--- config.mk ---
export PLATFORM = asap7
export DESIGN_NAME = ps2_host_tx
export DESIGN_NICKNAME = d
export VERILOG_FILES = /design/src/rtl/ps2_pkg.sv /design/src/rtl/ps2_sync.sv /design/src/rtl/ps2_host_tx.sv
export SDC_FILE = /design/constraint.sdc
export NUM_CORES = 1
export LEC_CHECK = 0
export BUFFER_PORTS_ARGS = -buffer_cell BUFx3_ASAP7_75t_R
export CORE_MARGIN = 2.5
export CORE_UTILIZATION = 30
export CORNER = BC
export CTS_BUF_LIST = BUFx4_ASAP7_75t_R BUFx8_ASAP7_75t_R
export DETAILED_ROUTE_END_ITERATION = 10
export SLEW_MARGIN = 10
export SYNTH_ARGS = -nofsm -noshare
export SYNTH_HDL_FRONTEND = slang
export SYNTH_SLANG_ARGS = --single-unit
export TNS_END_PERCENT = 1
--- constraint.sdc ---
# times in ps, capacitances in fF
create_clock -name clk -period 350 [get_ports clk]
set_input_delay 52.5 -clock clk [delete_from_list [all_inputs] [get_ports clk]]
set_output_delay 52.5 -clock clk [all_outputs]
set_load 2 [all_outputs]
--- src/rtl/ps2_pkg.sv ---
// Shared PS/2 definitions: FSM state encoding, frame length, default timing
// constants and frame-level helper functions. Used by the host transmitter
// and the PS/2 receiver.
package ps2_pkg;

    typedef enum logic [2:0] {
        ST_IDLE    = 3'd0,
        ST_INHIBIT = 3'd1,
        ST_REQUEST = 3'd2,
        ST_SHIFT   = 3'd3,
        ST_ACK     = 3'd4,
        ST_RECOVER = 3'd5
    } ps2_state_e;

    // Start + 8 data + parity + stop bits on the wire
    localparam int PS2_FRAME_BITS = 11;

    // Defaults assume a 20 MHz system clock
    localparam int PS2_DEF_INHIBIT_CYCLES = 2000;    // 100 us
    localparam int PS2_DEF_TIMEOUT_CYCLES = 400000;  // 20 ms

    // PS/2 uses odd parity: the parity bit makes the total count of ones odd
    function automatic logic odd_parity(input logic [7:0] data);
        return ~(^data);
    endfunction

    // Line level the host presents after device falling edge edge_num
    // (1..8 data LSB first, 9 parity, anything else released/high)
    function automatic logic frame_level(input logic [7:0] data, input logic [3:0] edge_num);
        logic level;
        case (edge_num)
            4'd1:    level = data[0];
            4'd2:    level = data[1];
            4'd3:    level = data[2];
            4'd4:    level = data[3];
            4'd5:    level = data[4];
            4'd6:    level = data[5];
            4'd7:    level = data[6];
            4'd8:    level = data[7];
            4'd9:    level = odd_parity(data);
            default: level = 1'b1;
        endcase
        return level;
    endfunction

endpackage

--- src/rtl/ps2_sync.sv ---
// Two-flop synchronizers for the raw PS/2 clock and data lines plus a
// falling-edge detector on the synchronized clock. Lines idle high, so the
// flops reset to 1 to avoid a false edge when reset is released.
module ps2_sync (
    input  logic clk,
    input  logic reset,
    input  logic ps2clk,
    input  logic ps2dat,
    output logic clk_sync,
    output logic dat_sync,
    output logic clk_fall
);

    logic clk_meta_r;
    logic clk_sync_r;
    logic clk_prev_r;
    logic dat_meta_r;
    logic dat_sync_r;

    // Synchronizer chains and the one-cycle delayed clock used for edge detect
    always_ff @(posedge clk) begin
        if (reset) begin
            clk_meta_r <= 1'b1;
            clk_sync_r <= 1'b1;
            clk_prev_r <= 1'b1;
            dat_meta_r <= 1'b1;
            dat_sync_r <= 1'b1;
        end else begin
            clk_meta_r <= ps2clk;
            clk_sync_r <= clk_meta_r;
            clk_prev_r <= clk_sync_r;
            dat_meta_r <= ps2dat;
            dat_sync_r <= dat_meta_r;
        end
    end

    assign clk_sync = clk_sync_r;
    assign dat_sync = dat_sync_r;
    // Synchronized clock was 1 last cycle and is 0 now
    assign clk_fall = clk_prev_r & ~clk_sync_r;

endmodule

--- src/rtl/ps2_host_tx.sv ---
// PS/2 host-to-device transmitter. Inhibits the bus, issues a request to
// send, shifts out one byte (LSB first, odd parity, stop) on device clock
// falling edges and checks the device acknowledge.
// Optional build macro PS2_TX_TIMEOUT_EN adds a watchdog that aborts the
// frame when the device stops clocking for TIMEOUT_CYCLES cycles.
module ps2_host_tx
    import ps2_pkg::*;
#(
    parameter int INHIBIT_CYCLES = PS2_DEF_INHIBIT_CYCLES,
    parameter int TIMEOUT_CYCLES = PS2_DEF_TIMEOUT_CYCLES
) (
    input  logic       clk,
    input  logic       reset,
    input  logic [7:0] tx_data,
    input  logic       tx_valid,
    output logic       tx_ready,
    output logic       tx_done,
    output logic       tx_err,
    input  logic       ps2clk,
    input  logic       ps2dat,
    output logic       ps2clk_oe,
    output logic       ps2dat_oe
);

    localparam int INH_W = (INHIBIT_CYCLES > 1) ? $clog2(INHIBIT_CYCLES) : 1;
    localparam logic [INH_W-1:0] INH_LAST = INH_W'(INHIBIT_CYCLES - 1);
    localparam logic [3:0] LAST_SHIFT_EDGE = 4'(PS2_FRAME_BITS - 2);

    ps2_state_e       state_r, state_s;
    logic [INH_W-1:0] inh_cnt_r, inh_cnt_s;
    logic [3:0]       edge_cnt_r, edge_cnt_s;
    logic [7:0]       data_r, data_s;
    logic             tx_ready_r, tx_ready_s;
    logic             tx_done_r, done_s;
    logic             tx_err_r, err_s;
    logic             clk_oe_r, clk_oe_s;
    logic             dat_oe_r, dat_oe_s;
    logic             clk_sync_s, dat_sync_s, clk_fall_s;
    logic             timeout_s;

    ps2_sync u_sync (
        .clk      (clk),
        .reset    (reset),
        .ps2clk   (ps2clk),
        .ps2dat   (ps2dat),
        .clk_sync (clk_sync_s),
        .dat_sync (dat_sync_s),
        .clk_fall (clk_fall_s)
    );

`ifdef PS2_TX_TIMEOUT_EN
    localparam int TO_W = $clog2(TIMEOUT_CYCLES + 1);
    localparam logic [TO_W-1:0] TO_LAST = TO_W'(TIMEOUT_CYCLES - 1);

    logic [TO_W-1:0] to_cnt_r, to_cnt_s;
    logic            frame_active_s;

    // Watchdog: cycles since the last device falling edge while the device owns the clock
    always_comb begin
        frame_active_s = (state_r == ST_REQUEST) || (state_r == ST_SHIFT) || (state_r == ST_ACK);
        to_cnt_s       = '0;
        if (frame_active_s && !clk_fall_s) begin
            to_cnt_s = to_cnt_r + 1'b1;
        end else begin
            to_cnt_s = '0;
        end
        timeout_s = frame_active_s && !clk_fall_s && (to_cnt_r == TO_LAST);
    end

    // Watchdog counter register
    always_ff @(posedge clk) begin
        if (reset) begin
            to_cnt_r <= '0;
        end else begin
            to_cnt_r <= to_cnt_s;
        end
    end
`else
    // Watchdog compiled out: wait for device edges forever (parameter is always positive)
    assign timeout_s = (TIMEOUT_CYCLES < 0);
`endif

    // Next-state logic and decode of the registered bus/handshake outputs
    always_comb begin
        state_s    = state_r;
        inh_cnt_s  = inh_cnt_r;
        edge_cnt_s = edge_cnt_r;
        data_s     = data_r;
        done_s     = 1'b0;
        err_s      = 1'b0;
        clk_oe_s   = 1'b0;
        dat_oe_s   = 1'b0;
        tx_ready_s = 1'b0;

        case (state_r)
            ST_IDLE: begin
                if (tx_valid && tx_ready_r) begin
                    state_s    = ST_INHIBIT;
                    data_s     = tx_data;
                    inh_cnt_s  = '0;
                    edge_cnt_s = 4'd0;
                end else begin
                    state_s = ST_IDLE;
                end
            end
            ST_INHIBIT: begin
                if (inh_cnt_r == INH_LAST) begin
                    state_s    = ST_REQUEST;
                    inh_cnt_s  = '0;
                    edge_cnt_s = 4'd0;
                end else begin
                    inh_cnt_s = inh_cnt_r + 1'b1;
                end
            end
            ST_REQUEST: begin
                // First device edge clocks the start bit; bit 0 goes out now
                if (clk_fall_s) begin
                    state_s    = ST_SHIFT;
                    edge_cnt_s = 4'd1;
                end else begin
                    state_s = ST_REQUEST;
                end
            end
            ST_SHIFT: begin
                if (clk_fall_s) begin
                    edge_cnt_s = edge_cnt_r + 4'd1;
                    if (edge_cnt_r == LAST_SHIFT_EDGE) begin
                        state_s = ST_ACK;
                    end else begin
                        state_s = ST_SHIFT;
                    end
                end else begin
                    state_s = ST_SHIFT;
                end
            end
            ST_ACK: begin
                // Device pulls data low around the final edge to acknowledge
                if (clk_fall_s) begin
                    edge_cnt_s = edge_cnt_r + 4'd1;
                    state_s    = ST_RECOVER;
                    if (dat_sync_s) begin
                        err_s = 1'b1;
                    end else begin
                        done_s = 1'b1;
                    end
                end else begin
                    state_s = ST_ACK;
                end
            end
            ST_RECOVER: begin
                if (clk_sync_s && dat_sync_s) begin
                    state_s    = ST_IDLE;
                    edge_cnt_s = 4'd0;
                end else begin
                    state_s = ST_RECOVER;
                end
            end
            default: begin
                state_s    = ST_IDLE;
                edge_cnt_s = 4'd0;
            end
        endcase

        if (timeout_s) begin
            state_s = ST_RECOVER;
            err_s   = 1'b1;
            done_s  = 1'b0;
        end else begin
            state_s = state_s;
        end

        // Outputs follow the state being entered so they are registered alongside it
        case (state_s)
            ST_IDLE: begin
                tx_ready_s = 1'b1;
            end
            ST_INHIBIT: begin
                clk_oe_s = 1'b1;
                dat_oe_s = (inh_cnt_s == INH_LAST);
            end
            ST_REQUEST: begin
                dat_oe_s = 1'b1;
            end
            ST_SHIFT: begin
                dat_oe_s = ~frame_level(data_s, edge_cnt_s);
            end
            default: begin
                clk_oe_s = 1'b0;
                dat_oe_s = 1'b0;
            end
        endcase
    end

    // State, counters, latched byte and registered outputs
    always_ff @(posedge clk) begin
        if (reset) begin
            state_r    <= ST_IDLE;
            inh_cnt_r  <= '0;
            edge_cnt_r <= 4'd0;
            data_r     <= 8'd0;
            tx_ready_r <= 1'b0;
            tx_done_r  <= 1'b0;
            tx_err_r   <= 1'b0;
            clk_oe_r   <= 1'b0;
            dat_oe_r   <= 1'b0;
        end else begin
            state_r    <= state_s;
            inh_cnt_r  <= inh_cnt_s;
            edge_cnt_r <= edge_cnt_s;
            data_r     <= data_s;
            tx_ready_r <= tx_ready_s;
            tx_done_r  <= done_s;
            tx_err_r   <= err_s;
            clk_oe_r   <= clk_oe_s;
            dat_oe_r   <= dat_oe_s;
        end
    end

    assign tx_ready  = tx_ready_r;
    assign tx_done   = tx_done_r;
    assign tx_err    = tx_err_r;
    assign ps2clk_oe = clk_oe_r;
    assign ps2dat_oe = dat_oe_r;

endmodule

**Yosys cells after proc, flatten, opt, wreduce, memory -nomap -nowiden**

Index checks and enable logic that the tools add are counted.

- Flip-flop bits (word level): 36
- Input port bits: 13
- Output and inout bits: 5
- Logic and storage cells: 75

- Add/sub/neg operators: 2
- Eq/ne operators: 20
- Multiplexer cells: 26
- Bitwise gates (word level): 6
- Reduce and logical (&&, ||, !) cells: 7

Operator list:

| kind | count |
|---|---|
| 11-bit equality test (second input constant) | 2 |
| 11-bit 2-to-1 mux | 2 |
| 11-bit one-hot mux with 2 select lines | 1 |
| 4-bit 2-to-1 mux | 5 |
| 4-bit one-hot mux with 5 select lines | 1 |
| 3-bit one-hot mux with 6 select lines | 1 |
| 4-bit by 3-bit equality test with 1-bit output (second input constant) | 4 |
| 8-bit 2-to-1 mux | 2 |
| 3-bit by 2-bit equality test with 1-bit output (second input constant) | 4 |
| 4-bit equality test (second input constant) | 3 |
| 3-bit 2-to-1 mux | 4 |
| 11-bit by 1-bit adder with 11-bit output (second input constant) | 1 |
| 1-bit one-hot mux with 9 select lines | 1 |
| 4-bit by 2-bit equality test with 1-bit output (second input constant) | 2 |
| 1-bit 2-to-1 mux | 8 |
| 8-bit parity | 1 |
| 3-bit by 1-bit equality test with 1-bit output (second input constant) | 2 |
| 3-bit equality test (second input constant) | 2 |
| 3-bit logical NOT | 2 |
| 1-bit inverter | 5 |
| 4-bit by 1-bit adder with 4-bit output (second input constant) | 1 |
| 4-bit by 1-bit equality test with 1-bit output (second input constant) | 1 |
| 1-bit one-hot mux with 3 select lines | 1 |
| 3-bit OR reduction | 1 |
| 3 further kinds | 4 |

**Logic depth before layout (Yosys ltp)**

Gate-level depths: netlist of run 1.

- Word-level depth: 9
- Gate-level depth with buffers: 11
- Gate-level depth less buffers: 9

**Modules after synthesis**

A second synthesis of run 1 with hierarchy kept.

- Cell total of the unflattened synthesis: 280
- Area total of the unflattened synthesis: 34.161 um^2

By module, submodules not included:

| module | instances | cells each | area an instance (um^2) | sequential area each (um^2) |
|---|---|---|---|---|
| ps2_host_tx | 1 | 266 | 31.741 | 9.040 |
| ps2_sync | 1 | 14 | 2.420 | 1.458 |

**Worst setup path before layout of run 1**

No wires, ideal clock.

- Path kind: reg-to-reg
- From: register inh_cnt_r[0]
- To: register dat_oe_r, in the netlist ps2dat_oe
- Library setup time: 15.0 ps
- Data arrival time: 265.0 ps
- Required time: 335.0 ps
- Slack: 70.0 ps
- Cell stages (with the launch flop): 10
- Path buffers: 0
- Clock period less this slack: 280.0 ps
- Path through: DFFHQNx1 > OR4x1 > OR5x1 > NAND2x2 > AND3x4 > AO21x2 > OR5x1 > AND5x1 > OA211x2 > OA21x2

- Longest elaborated chain between the ends: 8
- Elaborated cells between the ends (all ways): 26
- Those cells by class: 1 x add/sub; 14 x eq/ne; 10 x mux; 1 x bitwise

RTL lines:

| what | line | text |
|---|---|---|
| start, declared | ps2_host_tx.sv:30 | `logic [INH_W-1:0] inh_cnt_r, inh_cnt_s;` |
| start signal, assigned | ps2_host_tx.sv:208 | `inh_cnt_r <= inh_cnt_s;` |
| 11-bit equality test | ps2_host_tx.sv:107 | `if (inh_cnt_r == INH_LAST) begin` |
| 4-bit 2-to-1 mux | ps2_host_tx.sv:107 |  |
| 4-bit one-hot mux with 5 select lines | ps2_host_tx.sv:95 | `case (state_r)` |
| 4-bit equality test, or another cell as far along | ps2_pkg.sv:31 | `case (edge_num)` |
| 1-bit one-hot mux with 9 select lines | ps2_pkg.sv:31 |  |
| 1-bit 2-to-1 mux | ps2_host_tx.sv:173 | `case (state_s)` |
| 1-bit inverter | ps2_host_tx.sv:185 | `dat_oe_s = ~frame_level(data_s, edge_cnt_s);` |
| 1-bit one-hot mux with 3 select lines (*) | ps2_host_tx.sv:173 |  |
| end signal, assigned | ps2_host_tx.sv:215 | `dat_oe_r <= dat_oe_s;` |
| end, declared | ps2_host_tx.sv:37 | `logic dat_oe_r, dat_oe_s;` |

Mark *: on every way between the ends. The rest lies on a longest branch, timed or not. The select of a mux whose other input is x is not followed.
A chain may end at the register's enable or synchronous reset.

**Final worst setup path of run 1**

Same ends and word-level chain as after synthesis.

==> results of run 1 <==
## area by class of cell
| type | count | area [sq um] | share of cell area [%] |
|---|---|---|---|
| sequential | 36 | 10.5 | 28.2 |
| clock inverter | 1 | 0.0583 | 0.156 |
| timing repair buffer | 20 | 1.75 | 4.69 |
| inverter | 27 | 1.18 | 3.17 |
| clock buffer | 6 | 0.612 | 1.64 |
| multi-input combinational | 202 | 21.0 | 56.2 |
| tap | 76 | 2.22 | 5.94 |
## metrics by stage
stage / instances / worst slack (ps) / utilization (%) / instance area [sq um]
finish: 368 / 52.6 / 34.3 / 37.3
global route: 368 / 46.4 / 34.3 / 37.3
CTS: 368 / 55.2 / 34.3 / 37.3
detailed placement: 361 / 54.7 / 33.7 / 36.6
global placement: 361 / 55.4 / 33.7 / 36.6
floorplan: 277 / 70.0 / - / 33.9
## flip-flops by register name, summed over array words and instances, names as in the netlist
register           count
edge_cnt_r             4
tx_err                 1
state_r                3
tx_ready               1
inh_cnt_r             11
ps2dat_oe              1
data_r                 8
u_sync.clk_meta_r      1
tx_done                1
u_sync.dat_meta_r      1
u_sync.clk_prev_r      1
u_sync.clk_sync        1
ps2clk_oe              1
u_sync.dat_sync        1
## power by group through the flow
stage	Combinational, mW	Sequential [mW]	Clock, mW
floorplan	0.0745	0.171	0
global placement	0.0842	0.172	0
detailed placement	0.0839	0.172	0
CTS	0.0841	0.167	0.0956
global route	0.0875	0.167	0.0991
finish	0.0838	0.167	0.0934
## layer usage
metal	wire length (um)	share of wire, %
M2	273	42
M3	301	47
M4	46	7.1
M5	24	3.7
M6	0	0
M7	0	0
## how the worst max path moves through the flow
stage	from	endpoint	cells after the start
floorplan	inh_cnt_r[0]$_SDFF_PP0_	ps2dat_oe$_SDFF_PP0_	9
CTS	inh_cnt_r[0]$_SDFF_PP0_	ps2dat_oe$_SDFF_PP0_	9
global placement	inh_cnt_r[0]$_SDFF_PP0_	ps2dat_oe$_SDFF_PP0_	9
detailed placement	inh_cnt_r[0]$_SDFF_PP0_	ps2dat_oe$_SDFF_PP0_	9
finish	inh_cnt_r[0]$_SDFF_PP0_	ps2dat_oe$_SDFF_PP0_	9
global route	inh_cnt_r[0]$_SDFF_PP0_	ps2dat_oe$_SDFF_PP0_	9
## worst register-to-register path: stages, from the launching register on
cell	delay, ps
DFFHQNx1	52
OR4x1	38
OR5x1	44
NAND2x2	23
AND3x4	30
AOI21x1	15
OR5x1	33
AND5x1	19
OA211x2	25
OA21x2	17
## layout by cell type (no fill, tap or decap), drive strengths merged
| cell type | n |
|---|---|
| AOI211 | 2 |
| OR3 | 19 |
| OR4 | 5 |
| OR2 | 6 |
| DFFHQN | 36 |
| OA21 | 15 |
| AND4 | 2 |
| OA211 | 6 |
| INV | 28 |
| OA221 | 1 |
| AND5 | 3 |
| AO22 | 2 |
| AOI21 | 10 |
| NOR2 | 28 |
| AO21 | 23 |
| OAI21 | 5 |
| XNOR2 | 8 |
| OR5 | 4 |
| AND3 | 16 |
| BUF | 26 |
| NAND2 | 21 |
| AOI22 | 2 |
| AND2 | 15 |
| XOR2 | 5 |
| AO32 | 4 |
## logic make-up after synthesis
group	synth area share, %
AO/OA/AOI/OAI	22.6
XOR/XNOR	6.16
buffers and inverters	7.10
flip-flops	31.0
AND/OR/NAND/NOR	33.2
==> metrics.txt, run 1 <==
# TYPE chip_impl_metric gauge
chip_impl_info{name="outcome",value="completed"} 1
chip_impl_metric{name="power_frac_seq",unit="%"} 48.5
chip_impl_metric{name="num_rows",unit=""} 38
chip_impl_metric{name="synth-seq-cells",unit=""} 36
chip_impl_metric{name="grt_start_max_net_pins",unit=""} 21
chip_impl_metric{name="max_stage_delay",unit="ps"} 52
chip_impl_metric{name="synth.top_cell.area_share",unit="%"} 31.0
chip_impl_info{name="timing.critical_path.slowest_stage_cell",value="DFFHQNx1"} 1
chip_impl_metric{name="finalHoldWorstSlack",unit="ps"} 23.1
chip_impl_info{name="cts_tree",value="done"} 1
chip_impl_metric{name="synth.lib_cells_used.distinct",unit=""} 36
chip_impl_metric{name="die-width",unit="um"} 15.6
chip_impl_metric{name="clock_latency",unit="ps"} 41
chip_impl_metric{name="track_usage",unit="%"} 3.18
chip_impl_metric{name="design.core.area",unit="sq um"} 109
chip_impl_info{name="timing.rr.start",value="inh_cnt_r[0]$_SDFF_PP0_"} 1
chip_impl_metric{name="critical_path_buf_inv_count",unit=""} 0
chip_impl_metric{name="postSynthNetCount",unit=""} 290
chip_impl_metric{name="syn2layout_area_growth",unit="%"} 10.1
chip_impl_metric{name="timing_hold_violations_final",unit=""} 0
chip_impl_metric{name="clockBufferDepth",unit=""} 2
chip_impl_metric{name="power_switching",unit="mW"} 0.0947
chip_impl_metric{name="final_routed_wirelength_across_all_metal_layers",unit="um"} 646
chip_impl_metric{name="cp_data_arrival_time",unit="ps"} 337
chip_impl_info{name="hold_path.class",value="in -> reg"} 1
chip_impl_metric{name="cts_buffers",unit=""} 5
chip_impl_metric{name="die_h",unit="um"} 15.6
chip_impl_metric{name="groute.layer.m3.usage",unit="%"} 5.92
chip_impl_info{name="hold_end",value="u_sync.clk_meta_r$_SDFF_PP1_"} 1
chip_impl_metric{name="ant_nets",unit=""} 0
chip_impl_metric{name="fp.dieArea",unit="sq um"} 244
chip_impl_metric{name="number_of_global_route_vias_before_repair",unit=""} 2223
chip_impl_info{name="cts.root.buffer_cell",value="BUFx4"} 1
chip_impl_metric{name="io_buffer_count",unit=""} 17
chip_impl_info{name="critPathTopFamily",value="simple AND/OR/NAND/NOR gates"} 1
chip_impl_metric{name="vias_per_cell",unit=""} 6.52
chip_impl_metric{name="number_of_detailed_route_iterations_in_the_first_pass",unit=""} 4
chip_impl_info{name="post-synth-top-count-cell",value="DFFHQNx1"} 1
chip_impl_metric{name="drc",unit=""} 0
chip_impl_metric{name="max-vdd-ir-drop",unit="uV"} 1810
chip_impl_info{name="post-synth-top-area-cell",value="DFFHQNx1"} 1
chip_impl_metric{name="synth.yosys.warnings",unit=""} 1
chip_impl_metric{name="drive_gt1_share",unit="%"} 33.2
chip_impl_metric{name="cp.required",unit="ps"} 389
chip_impl_info{name="synthTopCellsByCount",value="DFFHQNx1, NOR2x1, INVx1"} 1
chip_impl_metric{name="maxCapViolations",unit=""} 0
chip_impl_metric{name="headroom_to_the_max_slew_limit",unit="%"} 81.7
chip_impl_metric{name="dpl.hpwl",unit="um"} 496
chip_impl_metric{name="design.portCount",unit=""} 18
chip_impl_metric{name="n_fill_cell",unit=""} 508
chip_impl_metric{name="fin_skew",unit="ps"} 2.50
chip_impl_metric{name="starting_density_of_the_core",unit="%"} 31.2
chip_impl_metric{name="power.combinational.fraction",unit="%"} 24.4
chip_impl_metric{name="p_total",unit="mW"} 0.344
chip_impl_info{name="grt_most_used_layer",value="M2"} 1
chip_impl_metric{name="post_cts.resized_instances",unit=""} 0
chip_impl_metric{name="postCtsSetupBuffers",unit=""} 0
chip_impl_metric{name="finalSetupViolCount",unit=""} 0
chip_impl_metric{name="synth_seq_area_share",unit="%"} 31.0
chip_impl_metric{name="timing.setup.tns",unit="ps"} 0
chip_impl_info{name="synth.area.top_cells",value="DFFHQNx1, NOR2x1, AO21x1, NAND2x1, OA21x2"} 1
chip_impl_metric{name="worst_slew_pin_slew",unit="ps"} 58.7
chip_impl_metric{name="grt_first_pass_wirelength",unit="mm"} 1.04
chip_impl_info{name="crit_path_end_kind",value="flip-flop"} 1
chip_impl_metric{name="vias",unit=""} 2399
chip_impl_metric{name="drt_iter0_drc",unit=""} 81
chip_impl_metric{name="synthesis.area",unit="sq um"} 33.9
chip_impl_metric{name="max_clock_freq",unit="MHz"} 3360
chip_impl_info{name="cp_common_cell",value="OR5x1"} 1
chip_impl_metric{name="syn_inst",unit=""} 277
chip_impl_metric{name="mean_instance_size_in_the_synthesized_netlist",unit="sq um"} 0.122
chip_impl_metric{name="power.clock.fraction",unit="%"} 27.2
chip_impl_metric{name="ff_to_ff_path_depth",unit=""} 9
chip_impl_metric{name="hold-path-cell-count",unit=""} 2
chip_impl_metric{name="gp_routability_congestion",unit=""} 0.571
chip_impl_metric{name="timing.reg2reg.setup_slack",unit="ps"} 53
chip_impl_metric{name="m4_capacity_usage_during_global_routing",unit="%"} 0.687
chip_impl_metric{name="cts-hold-fix-buffers",unit=""} 0
chip_impl_metric{name="power_per_cell_area",unit="nW/um^2"} 9220
chip_impl_metric{name="groute.layer.m2.usage",unit="%"} 7.66
chip_impl_metric{name="postSynth.asyncResetShare",unit="%"} 0
chip_impl_metric{name="power_leakage",unit="nW"} 23.9
chip_impl_metric{name="layout_min_cycle_time",unit="ps"} 297
chip_impl_metric{name="slew_violations",unit=""} 0
chip_impl_metric{name="detail_route.wl_per_cell",unit="um"} 1.76
chip_impl_metric{name="maximum_fanout_along_the_worst_path",unit=""} 8
chip_impl_info{name="hold_start",value="ps2clk"} 1
chip_impl_metric{name="switching_share",unit="%"} 27.5
chip_impl_metric{name="power_report.internal_total",unit="mW"} 0.249
chip_impl_info{name="cp-start-kind",value="flip-flop"} 1
chip_impl_metric{name="final_net_count",unit=""} 305
chip_impl_info{name="cell_breakdown_of_the_critical_path",value="OR4x1 > OR5x1 > NAND2x2 > AND3x4 > AOI21x1 > OR5x1 > AND5x1 > OA211x2 > OA21x2"} 1
chip_impl_info{name="grt_setup_unrepaired",value="no"} 1
chip_impl_info{name="crit-reg2reg-capture",value="ps2dat_oe$_SDFF_PP0_"} 1
chip_impl_metric{name="antenna-diode-count",unit=""} 0
chip_impl_info{name="worst-setup-path-type",value="reg -> reg"} 1
chip_impl_metric{name="cts_htree_levels",unit=""} 2
chip_impl_info{name="synthFlopType",value="DFFHQNx1"} 1
chip_impl_metric{name="post_route_fraction_of_the_period_consumed_by_the_critical_path",unit="%"} 85.0
chip_impl_metric{name="cts.sinks",unit=""} 36
chip_impl_metric{name="global_route.overflow_total",unit=""} 0
chip_impl_metric{name="path_clk_slew",unit="ps"} 16
Power figures use the tool's default switching activity.
==> inputs of run 2 (changes only) <==
Settings changed: ABC_AREA from default to 1.
Clock period 350 ps to 310 ps, I/O delays scaled along.
==> run 2 against run 1 <==
Clock power is 34% higher. Largest cell class unchanged. Count of clock-buffer cells in the layout up 1. Critical path depth increased by 1. Setup slack worse by 14 ps. Via count is 6.8% lower. Combinational power rose by 18%. Largest power group unchanged. Non-clock buffer count down 2. Synthesized area up 7.4%. Flip-flop and latch count did not move. Sequential share of layout area decreased by 2.2 points.
==> metrics.txt, run 2 <==
# TYPE chip_impl_metric gauge
chip_impl_info{name="outcome",value="completed"} 1
chip_impl_metric{name="post_cts.resized_instances",unit=""} 0
chip_impl_info{name="layout_common_cells",value="INVx1, NOR2x1, NAND2x1, DFFHQNx1"} 1
chip_impl_metric{name="vias",unit=""} 2237
chip_impl_metric{name="gp_routability_congestion",unit=""} 0.554
chip_impl_metric{name="synth.top_cell.area_share",unit="%"} 28.9
chip_impl_metric{name="design.core.area",unit="sq um"} 118
chip_impl_metric{name="max_clock_freq",unit="MHz"} 3690
chip_impl_metric{name="syn2layout_area_growth",unit="%"} 11.2
chip_impl_metric{name="cts.sinks",unit=""} 36
chip_impl_metric{name="number_of_global_route_vias_before_repair",unit=""} 2147
chip_impl_metric{name="maxCapViolations",unit=""} 0
chip_impl_info{name="cts_tree",value="done"} 1
chip_impl_metric{name="final_routed_wirelength_across_all_metal_layers",unit="um"} 624
chip_impl_metric{name="detail_route.wl_per_cell",unit="um"} 1.58
chip_impl_metric{name="synthesis.area",unit="sq um"} 36.4
chip_impl_metric{name="vias_per_cell",unit=""} 5.65
chip_impl_metric{name="hold-path-cell-count",unit=""} 2
chip_impl_metric{name="dpl.hpwl",unit="um"} 503
chip_impl_metric{name="syn_inst",unit=""} 298
chip_impl_metric{name="track_usage",unit="%"} 3.07
chip_impl_info{name="hold_path.class",value="in -> reg"} 1
chip_impl_metric{name="ant_nets",unit=""} 0
chip_impl_info{name="top_register",value="inh_cnt_r"} 1
chip_impl_metric{name="post_route_fraction_of_the_period_consumed_by_the_critical_path",unit="%"} 87.4
chip_impl_metric{name="die-width",unit="um"} 16.0
chip_impl_metric{name="timing.setup.tns",unit="ps"} 0
chip_impl_metric{name="antenna-diode-count",unit=""} 0
chip_impl_metric{name="number_of_detailed_route_iterations_in_the_first_pass",unit=""} 3
chip_impl_metric{name="num_rows",unit=""} 40
chip_impl_info{name="grt_setup_unrepaired",value="no"} 1
chip_impl_metric{name="cts-hold-fix-buffers",unit=""} 0
chip_impl_info{name="crit_path_end_kind",value="flip-flop"} 1
chip_impl_metric{name="synth.yosys.warnings",unit=""} 1
chip_impl_metric{name="drive_gt1_share",unit="%"} 23.1
chip_impl_info{name="cp-start-kind",value="flip-flop"} 1
chip_impl_info{name="worst-setup-path-type",value="reg -> reg"} 1
chip_impl_info{name="post-synth-top-count-cell",value="INVx1"} 1
chip_impl_info{name="synth.area.top_cells",value="DFFHQNx1, NOR2x1, NAND2x1, NAND3x1, OAI21x1"} 1
chip_impl_metric{name="postCtsSetupBuffers",unit=""} 0
chip_impl_metric{name="cts_htree_levels",unit=""} 2
chip_impl_info{name="synthTopCellsByCount",value="INVx1, NOR2x1, NAND2x1"} 1
chip_impl_metric{name="drt_iter0_drc",unit=""} 28
chip_impl_metric{name="path_clk_slew",unit="ps"} 16
chip_impl_metric{name="postSynth.asyncResetShare",unit="%"} 0
chip_impl_metric{name="stdcell_count",unit=""} 396
chip_impl_metric{name="maximum_fanout_along_the_worst_path",unit=""} 9
chip_impl_metric{name="slew_violations",unit=""} 0
chip_impl_metric{name="die_h",unit="um"} 16.0
chip_impl_metric{name="synth_seq_area_share",unit="%"} 28.9
chip_impl_metric{name="headroom_to_the_max_slew_limit",unit="%"} 71.7
chip_impl_info{name="layout.cells.most_common",value="INVx1"} 1
chip_impl_metric{name="mean_instance_size_in_the_synthesized_netlist",unit="sq um"} 0.122
chip_impl_metric{name="ff_to_ff_path_depth",unit=""} 10
chip_impl_metric{name="worst_slew_pin_slew",unit="ps"} 90.5
chip_impl_metric{name="power_per_cell_area",unit="nW/um^2"} 10200
chip_impl_metric{name="finalSetupViolCount",unit=""} 0
chip_impl_metric{name="grt_first_pass_wirelength",unit="mm"} 1.04
chip_impl_metric{name="fp.dieArea",unit="sq um"} 256
chip_impl_metric{name="cts_buffers",unit=""} 5
chip_impl_metric{name="io_buffer_count",unit=""} 17
chip_impl_metric{name="dpl.cell_count",unit=""} 389
chip_impl_info{name="layout_top_registers",value="inh_cnt_r (11), data_r (8), edge_cnt_r (4)"} 1
chip_impl_metric{name="power_leakage",unit="nW"} 24.7
chip_impl_metric{name="design.portCount",unit=""} 18
chip_impl_metric{name="postSynthNetCount",unit=""} 311
chip_impl_metric{name="final_net_count",unit=""} 329
chip_impl_info{name="synthFlopType",value="DFFHQNx1"} 1
chip_impl_metric{name="grt_start_max_net_pins",unit=""} 23
chip_impl_metric{name="fin_skew",unit="ps"} 2.36
chip_impl_metric{name="clockBufferDepth",unit=""} 2
chip_impl_metric{name="max-vdd-ir-drop",unit="uV"} 3220
chip_impl_metric{name="clock_latency",unit="ps"} 41
chip_impl_metric{name="cp.required",unit="ps"} 343
chip_impl_metric{name="global_route.overflow_total",unit=""} 0
chip_impl_metric{name="drc",unit=""} 0
chip_impl_metric{name="layout_min_cycle_time",unit="ps"} 271
chip_impl_info{name="cts.root.buffer_cell",value="BUFx4"} 1
chip_impl_metric{name="starting_density_of_the_core",unit="%"} 30.7
chip_impl_metric{name="largest_reg_flops",unit=""} 11
chip_impl_info{name="post-synth-top-area-cell",value="DFFHQNx1"} 1
chip_impl_metric{name="synth-seq-cells",unit=""} 36
chip_impl_metric{name="timing_hold_violations_final",unit=""} 0
chip_impl_metric{name="synth.lib_cells_used.distinct",unit=""} 34
chip_impl_metric{name="cp_data_arrival_time",unit="ps"} 304
[run 2: cell types whose count changed after synthesis, moves of 11 or more]
cell,change
OR3x1,-13
NOR2x1,+15
OAI21x1,+14
NAND3x1,+19
NAND2x1,+20
AO21x1,-14
INVx1,+17
OA21x2,-11
[run 2: worst paths after layout]
kind	slack (ps)	end	startpoint
worst max register to register	39	ps2dat_oe$_SDFF_PP0_	state_r[0]$_SDFF_PP0_
worst min register to register	31	u_sync.dat_sync$_SDFF_PP1_	u_sync.dat_meta_r$_SDFF_PP1_
worst max-delay path	39	ps2dat_oe$_SDFF_PP0_	state_r[0]$_SDFF_PP0_
worst min-delay path	17	u_sync.dat_meta_r$_SDFF_PP1_	ps2dat
[run 2: metrics by stage]
stage               cell area (sq um)  utilization, %  setup slack [ps]  hold WS (ps)  total power, mW
floorplan                        36.4               -              65.1          30.4            0.289
global placement                 39.6            33.4              40.8          30.6            0.294
detailed placement               39.6            33.4              37.7          30.6            0.294
CTS                              40.4            34.2              39.8          16.1            0.417
global route                     40.4            34.2              29.1          15.1            0.425
finish                           40.4            34.2              39.0          17.1            0.412
[run 2: cells by family after synthesis]
kind of cell / Yosys count / synth area share [%]
flip-flops: 36 / 28.9
buffers and inverters: 57 / 8.22
XOR/XNOR: 11 / 4.93
AND/OR/NAND/NOR: 144 / 42.1
AO/OA/AOI/OAI: 50 / 15.8
[run 2: worst max-delay path, cell delays in order (launching register included)]
cell and delay [ps]:
DFFHQNx1 64, NAND3x1 55, OAI21x1 14, NAND2x1 19
XOR2x2 31, XNOR2x2 25, OAI21x1 10, NOR2x1 9
NOR2x1 10, NAND3x1 8, AOI21x1 9
[run 2: where the power goes]
| group | switching, mW | leakage [nW] | internal [mW] |
|---|---|---|---|
| logic | 0.0560 | 18.3 | 0.0430 |
| clock network | 0.0573 | 0.685 | 0.0675 |
| registers | 0.00535 | 5.75 | 0.183 |
[run 2: layer usage]
| metal | up-vias | GRT usage, % | routed length, um |
|---|---|---|---|
| M2 | 1187 | 6.60 | 254 |
| M7 | - | 0 | 0 |
| M5 | 0 | 1.21 | 25 |
| M1 | 967 | - | - |
| M4 | 17 | 1.04 | 37 |
| M6 | 0 | 0 | 0 |
| M3 | 66 | 6.07 | 307 |
[run 2: final cells by class]
cell class	instances	area (sq um)
repair buffers	18	1.57
well taps	80	2.33
clock buffers	7	0.860
multi-input cells	205	22.9
flip-flops and latches	36	10.5
fillers	596	77.9
inverters	50	2.30
==> inputs of run 3 (changes only) <==
Settings changed: CORE_MARGIN 2.5 to 1.5.
==> run 3 against run 2 <==
Setup slack lost 0.98 ps. Via count grew 0.94%. Sequential power is essentially flat. Routed wire length shrank 2.9%. First-iteration DRC count shrank 32%. Critical endpoint unchanged. Highest routed layer unchanged.
==> metrics.txt, run 3 (synthesis gave the netlist of run 2 again) <==
# TYPE chip_impl_metric gauge
chip_impl_info{name="outcome",value="completed"} 1
chip_impl_info{name="cp-start-kind",value="flip-flop"} 1
chip_impl_info{name="worst-setup-path-type",value="reg -> reg"} 1
chip_impl_info{name="layout_top_registers",value="inh_cnt_r (11), data_r (8), edge_cnt_r (4)"} 1
chip_impl_info{name="hold_start",value="ps2dat"} 1
chip_impl_metric{name="max_clock_freq",unit="MHz"} 3680
chip_impl_metric{name="drc",unit=""} 0
chip_impl_info{name="top_register",value="inh_cnt_r"} 1
chip_impl_info{name="grt_setup_unrepaired",value="no"} 1
chip_impl_metric{name="power.clock.fraction",unit="%"} 28.1
chip_impl_metric{name="finish.instance_area",unit="sq um"} 40.3
chip_impl_info{name="hold_path.class",value="in -> reg"} 1
chip_impl_metric{name="finalSetupViolCount",unit=""} 0
chip_impl_metric{name="power_report.internal_total",unit="mW"} 0.275
chip_impl_metric{name="starting_density_of_the_core",unit="%"} 30.7
chip_impl_metric{name="power_per_cell_area",unit="nW/um^2"} 9890
chip_impl_metric{name="drive_gt1_share",unit="%"} 23.3
chip_impl_metric{name="num_rows",unit=""} 40
chip_impl_metric{name="cp.required",unit="ps"} 343
chip_impl_metric{name="vias",unit=""} 2258
chip_impl_metric{name="fp.dieArea",unit="sq um"} 196
chip_impl_metric{name="design.portCount",unit=""} 18
chip_impl_metric{name="maximum_fanout_along_the_worst_path",unit=""} 9
chip_impl_metric{name="switching_share",unit="%"} 31.1
chip_impl_metric{name="detail_route.wl_per_cell",unit="um"} 1.53
chip_impl_metric{name="largest_reg_flops",unit=""} 11
chip_impl_metric{name="headroom_to_the_max_slew_limit",unit="%"} 71.1
chip_impl_metric{name="number_of_global_route_vias_before_repair",unit=""} 2194
chip_impl_metric{name="critical_path_buf_inv_count",unit=""} 1
chip_impl_info{name="layout.cells.most_common",value="INVx1"} 1
chip_impl_metric{name="syn2layout_area_growth",unit="%"} 10.9
chip_impl_metric{name="n_fill_cell",unit=""} 600
chip_impl_info{name="timing.rr.start",value="state_r[0]$_SDFF_PP0_"} 1
chip_impl_info{name="cts_tree",value="done"} 1
chip_impl_metric{name="detailedPlace.worstSlack",unit="ps"} 37.8
chip_impl_metric{name="design.core.area",unit="sq um"} 118
chip_impl_metric{name="drt_iter0_drc",unit=""} 19
chip_impl_metric{name="die-width",unit="um"} 14.0
chip_impl_metric{name="seq_area",unit="sq um"} 10.5
chip_impl_metric{name="timing_hold_violations_final",unit=""} 0
chip_impl_metric{name="ant_nets",unit=""} 0
chip_impl_metric{name="postLayoutCoreUtil",unit="%"} 34.1
chip_impl_metric{name="final_net_count",unit=""} 329
chip_impl_metric{name="placement.cell_area",unit="sq um"} 39.6
chip_impl_metric{name="die_h",unit="um"} 14.0
chip_impl_info{name="layout_common_cells",value="INVx1, NOR2x1, NAND2x1, DFFHQNx1"} 1
chip_impl_metric{name="maxCapViolations",unit=""} 0
chip_impl_metric{name="final.setup.worst_slack",unit="ps"} 38.1
chip_impl_info{name="critPathTopFamily",value="simple AND/OR/NAND/NOR gates"} 1
chip_impl_metric{name="path_clk_slew",unit="ps"} 18
chip_impl_metric{name="power_frac_seq",unit="%"} 47.2
chip_impl_info{name="cell_breakdown_of_the_critical_path",value="INVx2 > NOR2x2 > NAND3x1 > NAND2x1 > XOR2x2 > XNOR2x2 > OAI21x1 > NOR2x1 > NOR2x1 > NAND3x1 > AOI21x1"} 1
chip_impl_metric{name="power.combinational.fraction",unit="%"} 24.8
chip_impl_metric{name="final_routed_wirelength_across_all_metal_layers",unit="um"} 606
chip_impl_metric{name="slew_violations",unit=""} 0
chip_impl_metric{name="global_route.overflow_total",unit=""} 0
chip_impl_info{name="crit-reg2reg-capture",value="ps2dat_oe$_SDFF_PP0_"} 1
chip_impl_metric{name="post_cts.resized_instances",unit=""} 0
chip_impl_metric{name="timing.setup.tns",unit="ps"} 0
chip_impl_metric{name="grt_start_max_net_pins",unit=""} 23
chip_impl_metric{name="layout_min_cycle_time",unit="ps"} 272
chip_impl_metric{name="power_leakage",unit="nW"} 24.6
chip_impl_metric{name="max_stage_delay",unit="ps"} 65
chip_impl_metric{name="hold-path-cell-count",unit=""} 2
chip_impl_metric{name="timing.reg2reg.setup_slack",unit="ps"} 38
chip_impl_info{name="cts.root.buffer_cell",value="BUFx4"} 1
chip_impl_metric{name="cts_buffers",unit=""} 5
chip_impl_metric{name="dpl.hpwl",unit="um"} 489
chip_impl_metric{name="max-vdd-ir-drop",unit="uV"} 2640
chip_impl_metric{name="clockBufferDepth",unit=""} 2
chip_impl_metric{name="grt_first_pass_wirelength",unit="mm"} 1.01
chip_impl_metric{name="track_usage",unit="%"} 3.95
chip_impl_metric{name="number_of_detailed_route_iterations_in_the_first_pass",unit=""} 3
chip_impl_metric{name="fin_skew",unit="ps"} 2.97
chip_impl_metric{name="antenna-diode-count",unit=""} 0
chip_impl_metric{name="cts.sinks",unit=""} 36
chip_impl_metric{name="cts-hold-fix-buffers",unit=""} 0
chip_impl_info{name="timing.critical_path.slowest_stage_cell",value="DFFHQNx1"} 1
chip_impl_info{name="crit_path_end_kind",value="flip-flop"} 1
chip_impl_metric{name="worst_slew_pin_slew",unit="ps"} 92.4
chip_impl_metric{name="cts_htree_levels",unit=""} 2
chip_impl_metric{name="io_buffer_count",unit=""} 17
chip_impl_metric{name="cp_data_arrival_time",unit="ps"} 305
chip_impl_metric{name="vias_per_cell",unit=""} 5.69
chip_impl_info{name="hold_end",value="u_sync.dat_meta_r$_SDFF_PP1_"} 1
chip_impl_metric{name="clock_latency",unit="ps"} 42
chip_impl_metric{name="multi_input_area",unit="sq um"} 22.9
chip_impl_metric{name="postCtsSetupBuffers",unit=""} 0
chip_impl_metric{name="gp_routability_congestion",unit=""} 0.532
chip_impl_metric{name="post_route_fraction_of_the_period_consumed_by_the_critical_path",unit="%"} 87.7
chip_impl_metric{name="ff_to_ff_path_depth",unit=""} 11
chip_impl_metric{name="power_switching",unit="mW"} 0.124
-- run 3: changes by cell type in the layout (fill, tap and decap cells not counted), sizes merged --
cell / delta
INV: +2
BUF: -1
-- run 3: worst max path at each step --
stage	startpoint	to	slack [ps]	cells after the start
floorplan	state_r[1]$_SDFF_PP0_	ps2dat_oe$_SDFF_PP0_	65	11
global placement	state_r[0]$_SDFF_PP0_	ps2dat_oe$_SDFF_PP0_	40	11
detailed placement	state_r[0]$_SDFF_PP0_	ps2dat_oe$_SDFF_PP0_	38	11
CTS	state_r[0]$_SDFF_PP0_	ps2dat_oe$_SDFF_PP0_	38	11
global route	state_r[0]$_SDFF_PP0_	ps2dat_oe$_SDFF_PP0_	29	11
finish	state_r[0]$_SDFF_PP0_	ps2dat_oe$_SDFF_PP0_	38	11
-- run 3: power groups by stage --
stage               clock network [mW]  registers [mW]  logic (mW)
detailed placement                   0           0.195      0.0995
CTS                              0.114           0.188      0.0997
global route                     0.119           0.188       0.104
floorplan                            0           0.194      0.0956
global placement                     0           0.194      0.0992
finish                           0.112           0.188      0.0988
-- run 3: area by class of cell --
class | count | share of cell area [%]
timing repair buffer | 18 | 3.90
sequential | 36 | 26.0
inverter | 50 | 5.71
clock buffer | 6 | 1.52
multi-input combinational | 205 | 56.7
tap | 80 | 5.78
clock inverter | 2 | 0.325
-- run 3: metal layers --
metal | global-route usage (%) | up-vias | part of all wire (%) | wire length, um
M1 | - | 967 | - | -
M2 | 8.65 | 1214 | 42 | 256
M3 | 7.96 | 59 | 50 | 301
M4 | 1.07 | 18 | 4.3 | 26
M5 | 1.55 | 0 | 3.6 | 22
M6 | 0 | 0 | 0 | 0
M7 | 0 | - | 0 | 0
-- run 3: metrics by stage --
step	hold WS, ps	std cells	total power [mW]
2_1_floorplan	30.4	298	0.289
3_3_place_gp	30.6	389	0.294
3_5_place_dp	30.7	389	0.294
4_1_cts	14.7	397	0.402
5_1_grt	13.6	397	0.411
6_report	15.3	397	0.399
